Note: the PDK is modified. The flow below ran on IHP SG13G2 with a modified .lib file, in which the cells' delays, pin capacitances and power were randomly rescaled. The results are therefore not those of the original IHP SG13G2. The other PDK files (.lef, .gds, wire RC) are unchanged.

[src/rtl/rv32_cache_pkg.sv]
// rv32_cache_pkg: shared FSM encoding, default geometry and address-field helper
package rv32_cache_pkg;
    typedef enum logic [1:0] {IDLE, REFILL, FILLED} state_t;
    localparam int DEF_LINES = 16;
    localparam int DEF_WPL   = 4;
    function automatic int tag_bits(input int lines, input int wpl);
        return 32 - $clog2(lines) - $clog2(wpl) - 2;
    endfunction
endpackage

[src/rtl/cache_tag_ram.sv]
// cache_tag_ram: valid+tag array with per-line write and single-cycle flash clear
module cache_tag_ram #(
    parameter int LINES = 16,
    parameter int TAGW  = 24
) (
    input  logic                     clk,
    input  logic                     rst_n,
    input  logic [$clog2(LINES)-1:0] rd_idx,
    output logic                     rd_valid,
    output logic [TAGW-1:0]          rd_tag,
    input  logic                     wr_en,
    input  logic [$clog2(LINES)-1:0] wr_idx,
    input  logic                     wr_valid,
    input  logic [TAGW-1:0]          wr_tag,
    input  logic                     clr
);
    logic [LINES-1:0] valid;
    logic [TAGW-1:0]  tags [LINES];

    assign rd_valid = valid[rd_idx];
    assign rd_tag   = tags[rd_idx];

    // valid bits: reset and flash clear win over a single-line write
    always_ff @(posedge clk) begin
        if (!rst_n || clr) valid <= '0;
        else if (wr_en) valid[wr_idx] <= wr_valid;
    end

    // tags are only meaningful behind a set valid bit, so they carry no reset
    always_ff @(posedge clk) begin
        if (wr_en) tags[wr_idx] <= wr_tag;
    end
endmodule

[src/rtl/icache_dm_rv32.sv]
// icache_dm_rv32: direct-mapped RV32 instruction cache with a word-by-word line refill
module icache_dm_rv32
    import rv32_cache_pkg::*;
#(
    parameter int LINES = DEF_LINES,
    parameter int WPL   = DEF_WPL
) (
    input  logic        iCLK,
    input  logic        iRSTn,
    input  logic        iREQ,
    input  logic [31:0] iINSTADDR,
    input  logic        iFLUSH,
    output logic [31:0] oINSTDATA,
    output logic        oStallI,
    output logic        oMEMREQ,
    output logic [31:0] oMEMADDR,
    input  logic [31:0] iMEMDATA,
    input  logic        iMEMVALID
);
    localparam int OFFW = $clog2(WPL);
    localparam int IDXW = $clog2(LINES);
    localparam int TAGW = tag_bits(LINES, WPL);

    state_t           state, state_nx;
    logic [OFFW-1:0]  off, beat;
    logic [IDXW-1:0]  idx;
    logic [TAGW-1:0]  tag, rd_tag;
    logic [29-OFFW:0] line_addr;
    logic             rd_valid, hit, miss, filled, mem_beat, flush_pend, unused_bits;
    logic [31:0]      data [LINES][WPL];

    assign off         = iINSTADDR[OFFW+1:2];
    assign idx         = iINSTADDR[IDXW+OFFW+1:OFFW+2];
    assign tag         = iINSTADDR[31:IDXW+OFFW+2];
    assign unused_bits = ^iINSTADDR[1:0];
    assign filled      = state == FILLED;
    assign mem_beat    = oMEMREQ & iMEMVALID;
    assign oMEMADDR    = {line_addr, beat, 2'b00};

    // miss invalidates the target line; FILLED validates it; a flush clears every line
    cache_tag_ram #(.LINES(LINES), .TAGW(TAGW)) u_tags (
        .clk     (iCLK),
        .rst_n   (iRSTn),
        .rd_idx  (idx),
        .rd_valid(rd_valid),
        .rd_tag  (rd_tag),
        .wr_en   (miss | filled),
        .wr_idx  (filled ? line_addr[IDXW-1:0] : idx),
        .wr_valid(filled),
        .wr_tag  (line_addr[29-OFFW:IDXW]),
        .clr     ((iFLUSH & (state == IDLE)) | (filled & (flush_pend | iFLUSH)))
    );

    // lookup, stall/memory-request outputs and next state; a flushing lookup never hits
    always_comb begin
        hit      = iREQ & ~iFLUSH & (state == IDLE) & rd_valid & (rd_tag == tag);
        miss     = iREQ & ~hit & (state == IDLE);
        oStallI  = (iREQ & ~hit) | (state != IDLE);
        oMEMREQ  = state == REFILL;
        state_nx = miss ? REFILL : (state == REFILL) ? ((oMEMREQ & iMEMVALID & (&beat)) ? FILLED : REFILL) : IDLE;
    end

    // state, refill line/beat, deferred flush and the registered fetch word
    always_ff @(posedge iCLK) begin
        if (!iRSTn) begin
            state      <= IDLE;
            line_addr  <= '0;
            beat       <= '0;
            flush_pend <= 1'b0;
            oINSTDATA  <= '0;
        end else begin
            state      <= state_nx;
            flush_pend <= (state == REFILL) & (flush_pend | iFLUSH);
            if (miss) begin
                line_addr <= iINSTADDR[31:OFFW+2];
                beat      <= '0;
            end else if (mem_beat) begin
                beat <= beat + 1'b1;
            end
            if (hit) oINSTDATA <= data[idx][off];
        end
    end

    // line data is written beat by beat and needs no reset
    always_ff @(posedge iCLK) begin
        if (mem_beat) data[line_addr[IDXW-1:0]][beat] <= iMEMDATA;
    end
endmodule

[config.mk]
export PLATFORM = ihp-sg13g2
export DESIGN_NAME = icache_dm_rv32
export DESIGN_NICKNAME = d
export VERILOG_FILES = /design/src/rtl/rv32_cache_pkg.sv /design/src/rtl/cache_tag_ram.sv /design/src/rtl/icache_dm_rv32.sv
export SDC_FILE = /design/constraint.sdc
export NUM_CORES = 2
export LEC_CHECK = 0
export ABC_AREA = 1
export BUFFER_PORTS_ARGS = -buffer_cell sg13g2_buf_2
export CORE_MARGIN = 20
export CORE_UTILIZATION = 40
export DETAILED_ROUTE_END_ITERATION = 8
export HOLD_SLACK_MARGIN = 0.08
export LIB_FILES = /design/modified/sg13g2_stdcell_typ_1p20V_25C.lib
export PLACE_DENSITY = 0.54
export SYNTH_ARGS = -nofsm -noshare
export SYNTH_HDL_FRONTEND = slang
export SYNTH_SLANG_ARGS = --single-unit
[constraint.sdc]
create_clock -name iCLK -period 3 [get_ports iCLK]
set_input_delay 0 -clock iCLK [delete_from_list [all_inputs] [get_ports iCLK]]
set_output_delay 0 -clock iCLK [all_outputs]
set_load 0.005 [all_outputs]
[ihp-sg13g2_excerpts/config.mk]
# Some lines of ihp-sg13g2/config.mk
# A value set with ?= is a default, which the design's own settings replace.
export DONT_USE_CELLS += \
sg13g2_lgcp_1 \
sg13g2_sighold \
sg13g2_slgcp_1 \
sg13g2_dfrbp_2
export IO_PLACER_V ?= Metal2
export IO_PLACER_H ?= Metal3
export CORE_MARGIN ?= 17.5
export PLACE_DENSITY ?= 0.65
export MIN_ROUTING_LAYER    ?= Metal2
export MAX_ROUTING_LAYER    ?= Metal5
[ihp-sg13g2_excerpts/tech.lef]
# Some lines of ihp-sg13g2/lef/sg13g2_tech.lef
LAYER Metal2
  TYPE ROUTING ;
  DIRECTION VERTICAL ;
  PITCH 0.48 ;
  WIDTH 0.20 ;
END Metal2
LAYER Metal3
  TYPE ROUTING ;
  DIRECTION HORIZONTAL ;
  PITCH 0.42 ;
  WIDTH 0.20 ;
END Metal3
LAYER Metal4
  TYPE ROUTING ;
  DIRECTION VERTICAL ;
  PITCH 0.48 ;
  WIDTH 0.20 ;
END Metal4
LAYER Metal5
  TYPE ROUTING ;
  DIRECTION HORIZONTAL ;
  PITCH 0.42 ;
  WIDTH 0.20 ;
END Metal5
# Some lines of ihp-sg13g2/lef/sg13g2_stdcell.lef
SITE CoreSite
  CLASS CORE ;
  SIZE 0.48 BY 3.78 ;
END CoreSite
[ihp-sg13g2_excerpts/setRC.tcl]
# Some lines of ihp-sg13g2/setRC.tcl
# Resistance in kohm and capacitance in pF, per um of wire. Final timing uses extracted values instead.
set_layer_rc -layer Metal2 -resistance 2.53519E-03 -capacitance 1.69121E-04
set_layer_rc -layer Metal3 -resistance 1.54329E-03 -capacitance 1.82832E-04
set_layer_rc -layer Metal4 -resistance 6.31424E-04 -capacitance 1.66454E-04
set_layer_rc -layer Metal5 -resistance 6.84051E-04 -capacitance 8.57431E-05
set_wire_rc -signal -resistance 2.07259E-03 -capacitance 1.73072E-04
set_wire_rc -clock -resistance 2.48603E-03 -capacitance 1.44812E-04
[ihp-sg13g2_excerpts/modified/cells.lib]
/* Modified .lib (not the original IHP SG13G2 values) */
/* An excerpt, not the whole library; the values are the modified ones that the flow read. It holds,
   for a selection of cell families, the type with the most total area after synthesis. It also
   covers part of the worst setup path after synthesis. Delay tables are given for some arcs of that
   path, cut to the rows and columns near its slews and loads. Further tables are examples, with
   their first few index points only. Other cells, attributes and tables are omitted. */
/* /design/modified/sg13g2_stdcell_typ_1p20V_25C.lib (modified) */
library (sg13g2_stdcell_typ_1p20V_25C) {
  delay_model : table_lookup;
  capacitive_load_unit (1,pf);
  leakage_power_unit : "1pW";
  time_unit : "1ns";
  voltage_unit : "1V";
  nom_voltage : 1.2;
  power_lut_template (POWER_7x7ds1) {
    variable_1 : input_transition_time;
    variable_2 : total_output_net_capacitance;
  }
  lu_table_template (TIMING_DELAY_7x7ds1) {
    variable_1 : input_net_transition;
    variable_2 : total_output_net_capacitance;
  }
  power_lut_template (passive_POWER_7x1ds1) {
    variable_1 : input_transition_time;
  }
  cell (sg13g2_a21oi_1) {
    area : 9.072;
    cell_leakage_power : 199.19;
    pin (Y) {
      direction : "output";
      function : "!((A1*A2)+B1)";
      internal_power () {
        related_pin : "B1";
        rise_power (POWER_7x7ds1) {
          index_1 ("0.0186, 0.0966, 0.174");
          index_2 ("0.001, 0.0234");
          values ( \
            "0.00169768, 0.0020364", \
            "0.00165268, 0.00184801", \
            "0.00176926, 0.00179006" \
          );
        }
      }
    }
    pin (A1) {
      direction : "input";
      capacitance : 0.00226044;
    }
    pin (A2) {
      direction : "input";
      capacitance : 0.00228712;
    }
    pin (B1) {
      direction : "input";
      capacitance : 0.00215872;
    }
  }
  cell (sg13g2_a21oi_2) {
    area : 14.5152;
    pin (Y) {
      direction : "output";
      function : "!((A1*A2)+B1)";
      timing () {
        related_pin : "A2";
        timing_sense : negative_unate;
        timing_type : combinational;
        cell_fall (TIMING_DELAY_7x7ds1) {
          index_1 ("0.0186, 0.0966");
          index_2 ("0.001, 0.0468");
          values ( \
            "0.0272858, 0.0924097", \
            "0.0460293, 0.117459" \
          );
        }
      }
    }
    pin (A1) {
      direction : "input";
      capacitance : 0.00435978;
    }
    pin (A2) {
      direction : "input";
      capacitance : 0.00456021;
    }
    pin (B1) {
      direction : "input";
      capacitance : 0.00423008;
    }
  }
  cell (sg13g2_and2_1) {
    area : 9.072;
    cell_leakage_power : 273.844;
    pin (X) {
      direction : "output";
      function : "(A*B)";
      timing () {
        related_pin : "A";
        timing_sense : positive_unate;
        timing_type : combinational;
        cell_rise (TIMING_DELAY_7x7ds1) {
          index_1 ("0.0186, 0.0966");
          index_2 ("0.001, 0.0234, 0.039");
          values ( \
            "0.052375, 0.106715, 0.14124", \
            "0.0778049, 0.132914, 0.167379" \
          );
        }
      }
    }
    pin (A) {
      direction : "input";
      capacitance : 0.00203405;
    }
    pin (B) {
      direction : "input";
      capacitance : 0.0020289;
    }
  }
  cell (sg13g2_buf_16) {
    area : 45.36;
    pin (X) {
      direction : "output";
      function : "A";
      timing () {
        related_pin : "A";
        timing_sense : positive_unate;
        timing_type : combinational;
        cell_fall (TIMING_DELAY_7x7ds1) {
          index_1 ("0.0186, 0.0966");
          index_2 ("0.001, 0.3744, 0.624");
          values ( \
            "0.0511295, 0.104944, 0.133903", \
            "0.0811272, 0.135989, 0.164877" \
          );
        }
      }
    }
    pin (A) {
      direction : "input";
      capacitance : 0.0173909;
    }
  }
  cell (sg13g2_buf_2) {
    area : 9.072;
    cell_leakage_power : 359.459;
    pin (X) {
      direction : "output";
      function : "A";
    }
    pin (A) {
      direction : "input";
      capacitance : 0.00267165;
    }
  }
  cell (sg13g2_dfrbpq_1) {
    area : 48.9888;
    cell_leakage_power : 842.351;
    pin (Q) {
      direction : "output";
      function : "IQ";
      timing () {
        related_pin : "CLK";
        timing_sense : non_unate;
        timing_type : rising_edge;
        cell_rise (TIMING_DELAY_7x7ds1) {
          index_1 ("0.0186, 0.0966, 0.174");
          index_2 ("0.001, 0.0234");
          values ( \
            "0.175069, 0.248143", \
            "0.217149, 0.290866", \
            "0.245898, 0.31948" \
          );
        }
      }
    }
    pin (CLK) {
      direction : "input";
      capacitance : 0.00265889;
      internal_power () {
        rise_power (passive_POWER_7x1ds1) {
          index_1 ("0.0186, 0.0966, 0.174");
          values ( \
            "0.00574434, 0.00554346, 0.00555719" \
          );
        }
      }
    }
    pin (D) {
      direction : "input";
      capacitance : 0.00136284;
    }
    pin (RESET_B) {
      direction : "input";
      capacitance : 0.00488319;
    }
    ff (IQ,IQN) {
      clear : "RESET_B'";
      clocked_on : "CLK";
      next_state : "D";
    }
  }
  cell (sg13g2_inv_1) {
    area : 5.4432;
    cell_leakage_power : 111.516;
    pin (Y) {
      direction : "output";
      function : "!(A)";
    }
    pin (A) {
      direction : "input";
      capacitance : 0.00209324;
    }
  }
  cell (sg13g2_inv_4) {
    area : 10.8864;
    pin (Y) {
      direction : "output";
      function : "!(A)";
      timing () {
        related_pin : "A";
        timing_sense : negative_unate;
        timing_type : combinational;
        cell_rise (TIMING_DELAY_7x7ds1) {
          index_1 ("0.0186, 0.0966");
          index_2 ("0.001, 0.0936, 0.156");
          values ( \
            "0.0103602, 0.052334, 0.0792459", \
            "0.0192609, 0.0786309, 0.106584" \
          );
        }
      }
    }
    pin (A) {
      direction : "input";
      capacitance : 0.0081914;
    }
  }
  cell (sg13g2_mux2_1) {
    area : 18.144;
    cell_leakage_power : 344.875;
    pin (X) {
      direction : "output";
      function : "(!S*A0)+(S*A1)";
      timing () {
        related_pin : "A0";
        timing_sense : positive_unate;
        timing_type : combinational;
        cell_rise (TIMING_DELAY_7x7ds1) {
          index_1 ("0.0186, 0.0966");
          index_2 ("0.001, 0.0234, 0.039");
          values ( \
            "0.055989, 0.106037, 0.137495", \
            "0.081157, 0.13144, 0.162967" \
          );
        }
      }
    }
    pin (A0) {
      direction : "input";
      capacitance : 0.00236347;
    }
    pin (A1) {
      direction : "input";
      capacitance : 0.00245192;
    }
    pin (S) {
      direction : "input";
      capacitance : 0.00429276;
    }
  }
  cell (sg13g2_nand2_1) {
    area : 7.2576;
    cell_leakage_power : 108.057;
    pin (Y) {
      direction : "output";
      function : "!(A*B)";
    }
    pin (A) {
      direction : "input";
      capacitance : 0.00268391;
    }
    pin (B) {
      direction : "input";
      capacitance : 0.00276965;
    }
  }
  cell (sg13g2_nand2_2) {
    area : 10.8864;
    pin (Y) {
      direction : "output";
      function : "!(A*B)";
      timing () {
        related_pin : "A";
        timing_sense : negative_unate;
        timing_type : combinational;
        cell_fall (TIMING_DELAY_7x7ds1) {
          index_1 ("0.0186, 0.0966, 0.174");
          index_2 ("0.001, 0.0468, 0.078");
          values ( \
            "0.0194313, 0.0899409, 0.136489", \
            "0.0340649, 0.118919, 0.166034", \
            "0.0423216, 0.14409, 0.194095" \
          );
        }
      }
    }
    pin (A) {
      direction : "input";
      capacitance : 0.00520021;
    }
    pin (B) {
      direction : "input";
      capacitance : 0.00531321;
    }
  }
  cell (sg13g2_nor2_1) {
    area : 7.2576;
    cell_leakage_power : 113.605;
    pin (Y) {
      direction : "output";
      function : "!(A+B)";
      internal_power () {
        related_pin : "B";
        rise_power (POWER_7x7ds1) {
          index_1 ("0.0186, 0.0966, 0.174");
          index_2 ("0.001, 0.0234, 0.039");
          values ( \
            "0.00152439, 0.00180951, 0.00181122", \
            "0.00146746, 0.00163666, 0.0016609", \
            "0.00157262, 0.00162156, 0.00163455" \
          );
        }
      }
    }
    pin (A) {
      direction : "input";
      capacitance : 0.0022501;
    }
    pin (B) {
      direction : "input";
      capacitance : 0.0021601;
    }
  }
  cell (sg13g2_nor3_2) {
    area : 16.3296;
    pin (Y) {
      direction : "output";
      function : "!(A+B+C)";
      timing () {
        related_pin : "B";
        timing_sense : negative_unate;
        timing_type : combinational;
        cell_rise (TIMING_DELAY_7x7ds1) {
          index_1 ("0.0186, 0.0966");
          index_2 ("0.001, 0.0468");
          values ( \
            "0.0401125, 0.167025", \
            "0.055331, 0.185063" \
          );
        }
      }
    }
    pin (A) {
      direction : "input";
      capacitance : 0.00426217;
    }
    pin (B) {
      direction : "input";
      capacitance : 0.00425633;
    }
    pin (C) {
      direction : "input";
      capacitance : 0.00412317;
    }
  }
  cell (sg13g2_o21ai_1) {
    area : 9.072;
    cell_leakage_power : 205.157;
    pin (Y) {
      direction : "output";
      function : "!((A1+A2)*B1)";
      timing () {
        related_pin : "A1";
        timing_sense : negative_unate;
        timing_type : combinational;
        cell_rise (TIMING_DELAY_7x7ds1) {
          index_1 ("0.0186, 0.0966, 0.174");
          index_2 ("0.001, 0.0234");
          values ( \
            "0.0675099, 0.225863", \
            "0.0963018, 0.258592", \
            "0.115023, 0.286603" \
          );
        }
      }
    }
    pin (A1) {
      direction : "input";
      capacitance : 0.0034727;
    }
    pin (A2) {
      direction : "input";
      capacitance : 0.00344082;
    }
    pin (B1) {
      direction : "input";
      capacitance : 0.00330592;
    }
  }
  cell (sg13g2_or2_1) {
    area : 9.072;
    cell_leakage_power : 196.47;
    pin (X) {
      direction : "output";
      function : "(A+B)";
      timing () {
        related_pin : "A";
        timing_sense : positive_unate;
        timing_type : combinational;
        cell_rise (TIMING_DELAY_7x7ds1) {
          index_1 ("0.0186, 0.0966");
          index_2 ("0.001, 0.0234, 0.039");
          values ( \
            "0.062567, 0.135799, 0.184009", \
            "0.103819, 0.177631, 0.225901" \
          );
        }
      }
    }
    pin (A) {
      direction : "input";
      capacitance : 0.00204906;
    }
    pin (B) {
      direction : "input";
      capacitance : 0.00190661;
    }
  }
  cell (sg13g2_tiehi) {
    area : 7.2576;
    cell_leakage_power : 105.68;
    pin (L_HI) {
      direction : "output";
      function : "1";
    }
  }
  cell (sg13g2_xnor2_1) {
    area : 14.5152;
    cell_leakage_power : 356.424;
    pin (Y) {
      direction : "output";
      function : "!(A^B)";
      timing () {
        related_pin : "A";
        timing_sense : non_unate;
        timing_type : combinational;
        cell_rise (TIMING_DELAY_7x7ds1) {
          index_1 ("0.0186, 0.0966, 0.174");
          index_2 ("0.001, 0.0234, 0.039");
          values ( \
            "0.0397092, 0.136083, 0.201733", \
            "0.0598146, 0.159566, 0.225482", \
            "0.0723045, 0.179848, 0.246333" \
          );
        }
      }
    }
    pin (A) {
      direction : "input";
      capacitance : 0.00517205;
    }
    pin (B) {
      direction : "input";
      capacitance : 0.00468125;
    }
  }
}
(results with the modified .lib)
After elaboration in Yosys (flattened, before gate mapping) --
Memory sizes are Yosys's and may differ from the RTL's. Cells that the tools add are included.
Cells by class: $add $sub $neg 1, magnitude comparators 6, equal/unequal tests 3, mux-type cells 18, bitwise gates (word level) 21, reductions and logical operators 9
Operators by type and width (count):
- $mux W128 | 1
- $mux W32 | 3
- $bmux W32 S2 | 1
- $demux W32 S2 | 1
- $eq A24 B24 Y1 | 1
- $bwmux W16 | 1
- $and A1 B1 Y1 | 11
- $lt A4 B5 Y1 const B | 2
- $mux W1 | 7
- $ge A3 B3 Y1 const B | 2
- $not A2 Y3 | 2
- $bmux W1 S4 | 1
- $demux W1 S4 | 1
- $ge A4 B1 Y1 const B | 1
- $mux W4 | 1
- $not A1 Y1 | 4
- $or A1 B1 Y1 | 4
- $lt A3 B1 Y1 const B | 1
- $reduce_or A3 Y1 | 1
- $add A2 B1 Y2 const B | 1
- $eq A2 B1 Y1 const B | 1
- $eq A2 B2 Y1 const B | 1
- $logic_and A1 B1 Y1 | 2
- $logic_not A2 Y1 | 1
- other kinds (6) | 6
Storage, ports and cells: register bits after elaboration 81, RAM bits 2432, output and inout port bits 66, memories kept 2
Memory list:
- data | depth 16, width 128, rd ports 1, clocked after memory_dff 0, wr ports 1, line icache_dm_rv32.sv:30 | logic [31:0] data [LINES][WPL];
- u_tags.tags | depth 16, width 24, rd ports 1, clocked after memory_dff 0, wr ports 1, line cache_tag_ram.sv:18 | logic [TAGW-1:0] tags [LINES];

Logic depth before layout (Yosys ltp) --
word-level depth 11, depth in mapped cells 27

By module --
Synthesis repeated with hierarchy kept, for this count alone.
Unflattened totals: cell total of the unflattened synthesis 14453, area, all modules 245876.6 µm²
By module, submodules not included:
- icache_dm_rv32 | times used 1, cells an instance 12055, area each 206634.7 µm², sequential area each 103513.3 µm²
- cache_tag_ram | times used 1, cells an instance 2398, area each 39241.8 µm², sequential area each 19595.5 µm²

Least setup slack after synthesis --
Ideal clock, no wire load.
path kind input -> register, start input port iINSTADDR[6], end register u_tags.valid[12], setup time 133 ps, arrival 1133 ps, required time 2867 ps, path slack 1733 ps, stages 26, path buffers 10, cells stage by stage buf_16 -> inv_4 -> buf_16 -> buf_16 -> buf_16 -> buf_16 -> nor2_1 -> nor3_1 -> nor3_1 -> nor2_2 -> nor2_1 -> nor3_2 -> nand2_2 -> nor2_2 -> nand2_2 -> nor3_2 -> a21oi_2 -> buf_8 -> nor2b_2 -> buf_16 -> buf_16 -> nor3_2 -> buf_8 -> buf_16 -> nor2b_1 -> nor3_2
Between the ends: cells in the longest elaborated chain, start to end 8, elaborated cells between the ends (all ways) 17, classes of those cells order compare: 2; eq/ne: 1; mux: 6; bitwise: 6; reduce/logical: 1; memory: 1
RTL lines:
- from (decl) | line icache_dm_rv32.sv:11 | input logic [31:0] iINSTADDR,
- branches (longest 8 deep; another with $mem_v2 Z16 W24)
- to (signal, indexed assignment) | line cache_tag_ram.sv:26 | else if (wr_en) valid[wr_idx] <= wr_valid;
- to (decl) | line cache_tag_ram.sv:17 | logic [LINES-1:0] valid;
Parallel ways; which one is timed is not known. The select of a mux whose other input is x is not followed. A chain may end at the register's enable or synchronous reset.

Worst setup path after layout --
start input port iINSTADDR[4], end register line_addr[24]
Between the ends: cells in the longest elaborated chain, start to end 7, elaborated cells between the ends (all ways) 9, classes of those cells eq/ne: 1; mux: 2; bitwise: 5; memory: 1
RTL lines:
- branches (longest 3 deep; another with $mem_v2 Z16 W24)
- $and A1 B1 Y1 (*) | line icache_dm_rv32.sv:56 | hit = iREQ & ~iFLUSH & (state == IDLE) & rd_valid & (rd_tag == tag);
- $not A1 Y1 (*) | line icache_dm_rv32.sv:57 | miss = iREQ & ~hit & (state == IDLE);
- $and A1 B1 Y1 (*) (2 in a row) | line icache_dm_rv32.sv:57
- to (signal assigned) | line icache_dm_rv32.sv:75 | line_addr <= iINSTADDR[31:OFFW+2];
- to (decl) | line icache_dm_rv32.sv:28 | logic [29-OFFW:0] line_addr;
Mark *: on every way between the ends. The select of a mux whose other input is x is not followed.

The excerpt's cells in the synthesized netlist --
Cells by type:
- dfrbpq_1 | count 2513, area of all instances 123108.9 µm²
- a21oi_1 | count 3358, area of all instances 30463.8 µm²
- nor2_1 | count 3589, area of all instances 26047.5 µm²
- buf_2 | count 696, area of all instances 6314.1 µm²
- nand2_1 | count 642, area of all instances 4659.4 µm²
- o21ai_1 | count 298, area of all instances 2703.5 µm²
- inv_1 | count 364, area of all instances 1981.3 µm²
- buf_16 | count 36, area of all instances 1633.0 µm²
- a21oi_2 | count 61, area of all instances 885.4 µm²
- nor3_2 | count 36, area of all instances 587.9 µm²
- mux2_1 | count 32, area of all instances 580.6 µm²
- and2_1 | count 6, area of all instances 54.4 µm²
- nand2_2 | count 5, area of all instances 54.4 µm²
- or2_1 | count 4, area of all instances 36.3 µm²
- xnor2_1 | count 2, area of all instances 29.0 µm²
- inv_4 | count 2, area of all instances 21.8 µm²
- tiehi | count 1, area of all instances 7.3 µm²
- other types (20) | count 2300, area of all instances 23848.2 µm²
- total | count 13945, area of all instances 223016.7 µm²

Worst setup path after synthesis, arc by arc --
Ideal clock, no wire load.
Start of the path: path kind input -> register, arrival at the input port 0.0000 ns
Arc by arc:
- buf_16 | pins A to X, edges fall to fall, slew at the input 0.0000 ns, fanout 5, load capacitance 0.0509 pF, arc delay 0.0511 ns
- inv_4 | pins A to Y, edges fall to rise, slew at the input 0.0201 ns, fanout 1, load capacitance 0.0177 pF, arc delay 0.0182 ns
- buf_16 | pins A to X, edges rise to rise, slew at the input 0.0160 ns, fanout 4, load capacitance 0.0619 pF, arc delay 0.0541 ns
- buf_16 | pins A to X, edges rise to rise, slew at the input 0.0236 ns, fanout 7, load capacitance 0.1238 pF, arc delay 0.0670 ns
- buf_16 | pins A to X, edges rise to rise, slew at the input 0.0361 ns, fanout 10, load capacitance 0.0397 pF, arc delay 0.0584 ns
- buf_16 | pins A to X, edges rise to rise, slew at the input 0.0199 ns, fanout 10, load capacitance 0.0226 pF, arc delay 0.0493 ns
- nor2_1 | pins B to Y, edges rise to fall, slew at the input 0.0160 ns, fanout 1, load capacitance 0.0021 pF, arc delay 0.0147 ns
- nor3_1 | pins C to Y, edges fall to rise, slew at the input 0.0128 ns, fanout 1, load capacitance 0.0022 pF, arc delay 0.0398 ns
- nor3_1 | pins B to Y, edges rise to fall, slew at the input 0.0425 ns, fanout 1, load capacitance 0.0043 pF, arc delay 0.0274 ns
- nor2_2 | pins A to Y, edges fall to rise, slew at the input 0.0195 ns, fanout 1, load capacitance 0.0022 pF, arc delay 0.0268 ns
- nor2_1 | pins B to Y, edges rise to fall, slew at the input 0.0173 ns, fanout 1, load capacitance 0.0043 pF, arc delay 0.0180 ns
- nor3_2 | pins B to Y, edges fall to rise, slew at the input 0.0170 ns, fanout 3, load capacitance 0.0113 pF, arc delay 0.0684 ns
- [... 2 more ...]
- nand2_2 | pins A to Y, edges rise to fall, slew at the input 0.0249 ns, fanout 1, load capacitance 0.0043 pF, arc delay 0.0257 ns
- nor3_2 | pins B to Y, edges fall to rise, slew at the input 0.0190 ns, fanout 2, load capacitance 0.0067 pF, arc delay 0.0560 ns
- a21oi_2 | pins A2 to Y, edges rise to fall, slew at the input 0.0489 ns, fanout 1, load capacitance 0.0086 pF, arc delay 0.0458 ns
- buf_8 | pins A to X, edges fall to fall, slew at the input 0.0318 ns, fanout 6, load capacitance 0.0168 pF, arc delay 0.0607 ns
- nor2b_2 | pins A to Y, edges fall to rise, slew at the input 0.0181 ns, fanout 1, load capacitance 0.0177 pF, arc delay 0.0497 ns
- buf_16 | pins A to X, edges rise to rise, slew at the input 0.0564 ns, fanout 9, load capacitance 0.0515 pF, arc delay 0.0683 ns
- buf_16 | pins A to X, edges rise to rise, slew at the input 0.0230 ns, fanout 10, load capacitance 0.0425 pF, arc delay 0.0537 ns
- nor3_2 | pins C to Y, edges rise to fall, slew at the input 0.0200 ns, fanout 1, load capacitance 0.0086 pF, arc delay 0.0193 ns
- buf_8 | pins A to X, edges fall to fall, slew at the input 0.0229 ns, fanout 5, load capacitance 0.0515 pF, arc delay 0.0671 ns
- buf_16 | pins A to X, edges fall to fall, slew at the input 0.0281 ns, fanout 10, load capacitance 0.0206 pF, arc delay 0.0576 ns
- nor2b_1 | pins B_N to Y, edges fall to fall, slew at the input 0.0164 ns, fanout 1, load capacitance 0.0040 pF, arc delay 0.0404 ns
- nor3_2 | pins C to Y, edges fall to rise, slew at the input 0.0165 ns, fanout 1, load capacitance 0.0014 pF, arc delay 0.0293 ns
End of the path: arrival 1.1333 ns, required time 2.8666 ns, path slack 1.7332 ns

(results with the modified .lib)
==> results.toml <==
[placement]
io_buffers = 130
placed_cell_area_um2 = 242000
dp_hpwl_um = 435000
globalplace.congestion = 0.478
pre_cts_slack_ns = 0.491

[worst_setup_path]
rr_startpoint = "state[0]"
cp-endpoint = "line_addr[24]"
path_class = "input port to flop"
worst_setup_path_start_kind = "input port"
r2r_cells = 13
crit_path_start = "iINSTADDR[4]"
r2r-end = "data[15][50]"
regToRegSetupSlack_ns = 0.67
critPathMaxFanout = 8
slowest_stage = "dlygate4sd3_1"
crit_top_cell = "buf_1"
cp_num_buf_inv = 10
path_cells = "dlygate4sd3_1 > buf_2 > buf_1 > buf_1 > buf_1 > nor3_1 > nor3_1 > nor3_1 > nor2_1 > nand2_1 > nand2_1 > nor2_1 > nand2_1 > nor3_2 > a21oi_2 > buf_1 > buf_1 > buf_1 > nor2_1 > a21oi_1 > dlygate4sd3_1 > nor2_1 > dlygate4sd3_1"
end_kind = "flop"
cp.arrival_ns = 2.67
max_stage_delay_ns = 0.30
crit_family = "buffers and inverters"
crit_required_ns = 3.27
cp.depth = 23

[detailed_routing]
wl_metal3_um = 269000
num_vias = 104000
drt-metal2-wl_um = 283000
wl_metal4_um = 15100
drt_pre_antenna_iters = 5
drc_errors = 0
vias_per_cell = 5.86
final_antenna_net_count = 0
post_drt_wl_per_cell_um = 32.0
drt_wl_total_um = 567000
detail_route.iter0.violations = 4986

[finish]
drive_gt1_share_pct = 5.13
design_area_um2 = 262000
final_nets = 17800
multiInputGateArea_um2 = 81800
ff_latch_area_um2 = 123000
area_growth_pct = 17.6
nFillCells = 32700

[synth]
syn-instance-count = 13900
syn_avg_cell_area_um2 = 16.0
syn_area_um2 = 223000
ys_seq_elements = 2513
synthFlopType = "dfrbpq_1"
synth_top_area_share_pct = 55.2
yosysWarnings = 1
ys_types = 37
seq_area_frac_synth_pct = 55.2
yosysTopAreaCell = "dfrbpq_1"
synth_area_leaders = "dfrbpq_1 55%, a21oi_1 14%, nor2_1 12%"

[timing]
timing.final.crit_share_pct = 80.0
finalHoldViolations = 0
drv_fanout = 6
drv_slew = 0
relSlewSlack_pct = 70.2
grt_setup_unrepaired = "false"
fmax_ghz = 0.417
finClkSkew_ns = 0.0156
layout_setup_ws_ns = 0.600
tns_ns = 0
setup_viol = 0
finalCriticalPeriod_ns = 2.40
worst_slew_pin_slew_ns = 0.746

[clock_network]
cts.reportedPaths.clkPinSlew_ns = 0.02
cts_tree = "done"
root_buffer = "buf_16"
numClockSinks = 2513
cts-resized-gates = 0
clk_latency_ns = 0.40
cts_buffers = 384
htree_levels = 6
clockBufferDepth = 4

[floorplan]
initial_utilization_pct = 40.3
die_w_um = 787
ios = 135
rows = 196
tapCellCount = 0
core_um2 = 553000
die-area_um2 = 619000
die_h_um = 787

[power]
power_density_nw_per_um2 = 220
leakage_nw = 35000
irDropWorstVdd_uv = 13200

[grt]
grt_pass1_vias = 104000
track_usage_pct = 11.4
grt_max_degree = 17
globalRouteOverflowTotal = 0
grt_pass1_wl_um = 819000
antenna_found_initial = 19

[outcome]
violations = "max-fanout violations"
outcome = "complete, but fails checks"

[min_path]
hp-class = "input port to flop"

[flow_run]
max_cap_viol_count = 0
-- worst min-delay path: cells and delay by family --
kind	cells	cell delay, ns
buffers and inverters	3	0.52
AO/OA/AOI/OAI	1	0.06
-- worst min path at each step --
| stage | from | end | cells past startpoint |
|---|---|---|---|
| after global routing | iMEMDATA[30] | data[3][126] | 4 |
| after floorplan | iREQ | oStallI | 2 |
| after CTS | iMEMDATA[30] | data[7][126] | 4 |
| after global placement | iINSTADDR[17] | line_addr[13] | 3 |
| after detailed placement | iINSTADDR[27] | line_addr[23] | 3 |
| final | iMEMDATA[30] | data[12][126] | 4 |
-- synth_stat cells (all sizes together) (32+ instances only) --
library cell	n
mux2	32
a22oi	56
buf	1484
a21oi	3419
nor3	980
nor2	3643
dfrbpq	2513
nand2b	36
a21o	64
nand3	42
a221oi	186
o21ai	298
nand2	647
nor2b	123
inv	368
-- cell usage in the layout (no fill, tap or decap), types with 32 or more instances in the layout --
cell type | netlist | layout
dlygate4sd3_1 | 0 | 169
dfrbpq_1 | 2513 | 2513
nor3_1 | 944 | 944
a22oi_1 | 56 | 56
nand2b_1 | 36 | 36
nand2_1 | 642 | 642
tiehi | 1 | 2513
buf_16 | 36 | 389
a221oi_1 | 186 | 186
nand3_1 | 42 | 42
buf_4 | 148 | 38
inv_1 | 364 | 364
a21oi_2 | 61 | 61
a21oi_1 | 3358 | 3358
nor2_1 | 3589 | 3589
buf_1 | 504 | 1816
nor2_2 | 54 | 54
nor2b_1 | 119 | 119
nor3_2 | 36 | 36
a21o_1 | 64 | 64
mux2_1 | 32 | 32
o21ai_1 | 298 | 298
buf_2 | 696 | 296
-- final cells by class --
cell class | instances | area share [%]
Timing Repair Buffer | 2330 | 7.41
Sequential cell | 2513 | 46.9
Inverter | 368 | 0.769
Antenna cell | 12 | 0.0249
Clock buffer | 390 | 6.73
Clock inverter | 1 | 0.00692
Multi-Input combinational cell | 9578 | 31.2
Tie cell | 2515 | 6.96
-- registers in the layout (all words and copies together), names as in the netlist --
name          count
state             2
u_tags.valid     16
flush_pend        1
u_tags.tags     384
beat              2
oINSTDATA        32
data           2048
line_addr        28
-- per-layer routing --
layer / track usage [%] / share of wire (%)
Metal4: 0.172 / 2.7
Metal5: 0.0210 / 0.093
Metal2: 26.2 / 50
Metal3: 19.8 / 47
-- metrics by stage --
| stage | hold WS, ns | total power (W) | std cells | util (%) |
|---|---|---|---|---|
| 3_3_place_gp | 0.149 | 0.0308 | 17100 | 43.7 |
| 2_1_floorplan | 0.0755 | 0.0292 | 16500 | - |
| 5_1_grt | 0.101 | 0.0600 | 17700 | 47.4 |
| 4_1_cts | 0.0825 | 0.0578 | 17700 | 47.4 |
| 6_report | 0.220 | 0.0578 | 17700 | 47.4 |
| 3_5_place_dp | 0.149 | 0.0309 | 17100 | 43.7 |
-- report_power, final --
part | total (W) | internal [W] | switching (W)
Combinational | 0.00473 | 0.00154 | 0.00319
Clock | 0.0269 | 0.0164 | 0.0104
Sequential | 0.0262 | 0.0254 | 0.000761
Total | 0.0578 | 0.0434 | 0.0144
-- repair_timing --
action	in CTS	in global routing
hold buffers	169	0
hold endpoints to repair	1510	0
setup buffers	0	0
-- logic make-up (layout without fill, tap and decap cells) --
| family | after synthesis | after routing | share of synthesized area, % |
|---|---|---|---|
| buffers and inverters | 1852 | 3089 | 8.13 |
| muxes | 32 | 32 | 0.260 |
| xor gates and xnor gates | 2 | 2 | 0.0130 |
| DFF | 2513 | 2513 | 55.2 |
| AOI/OAI and AO/OA | 4023 | 4023 | 17.1 |
| other | 2 | 2527 | 0.00651 |
| and+or+nand+nor | 5521 | 5521 | 19.3 |
(Power assumes the default switching activity.)
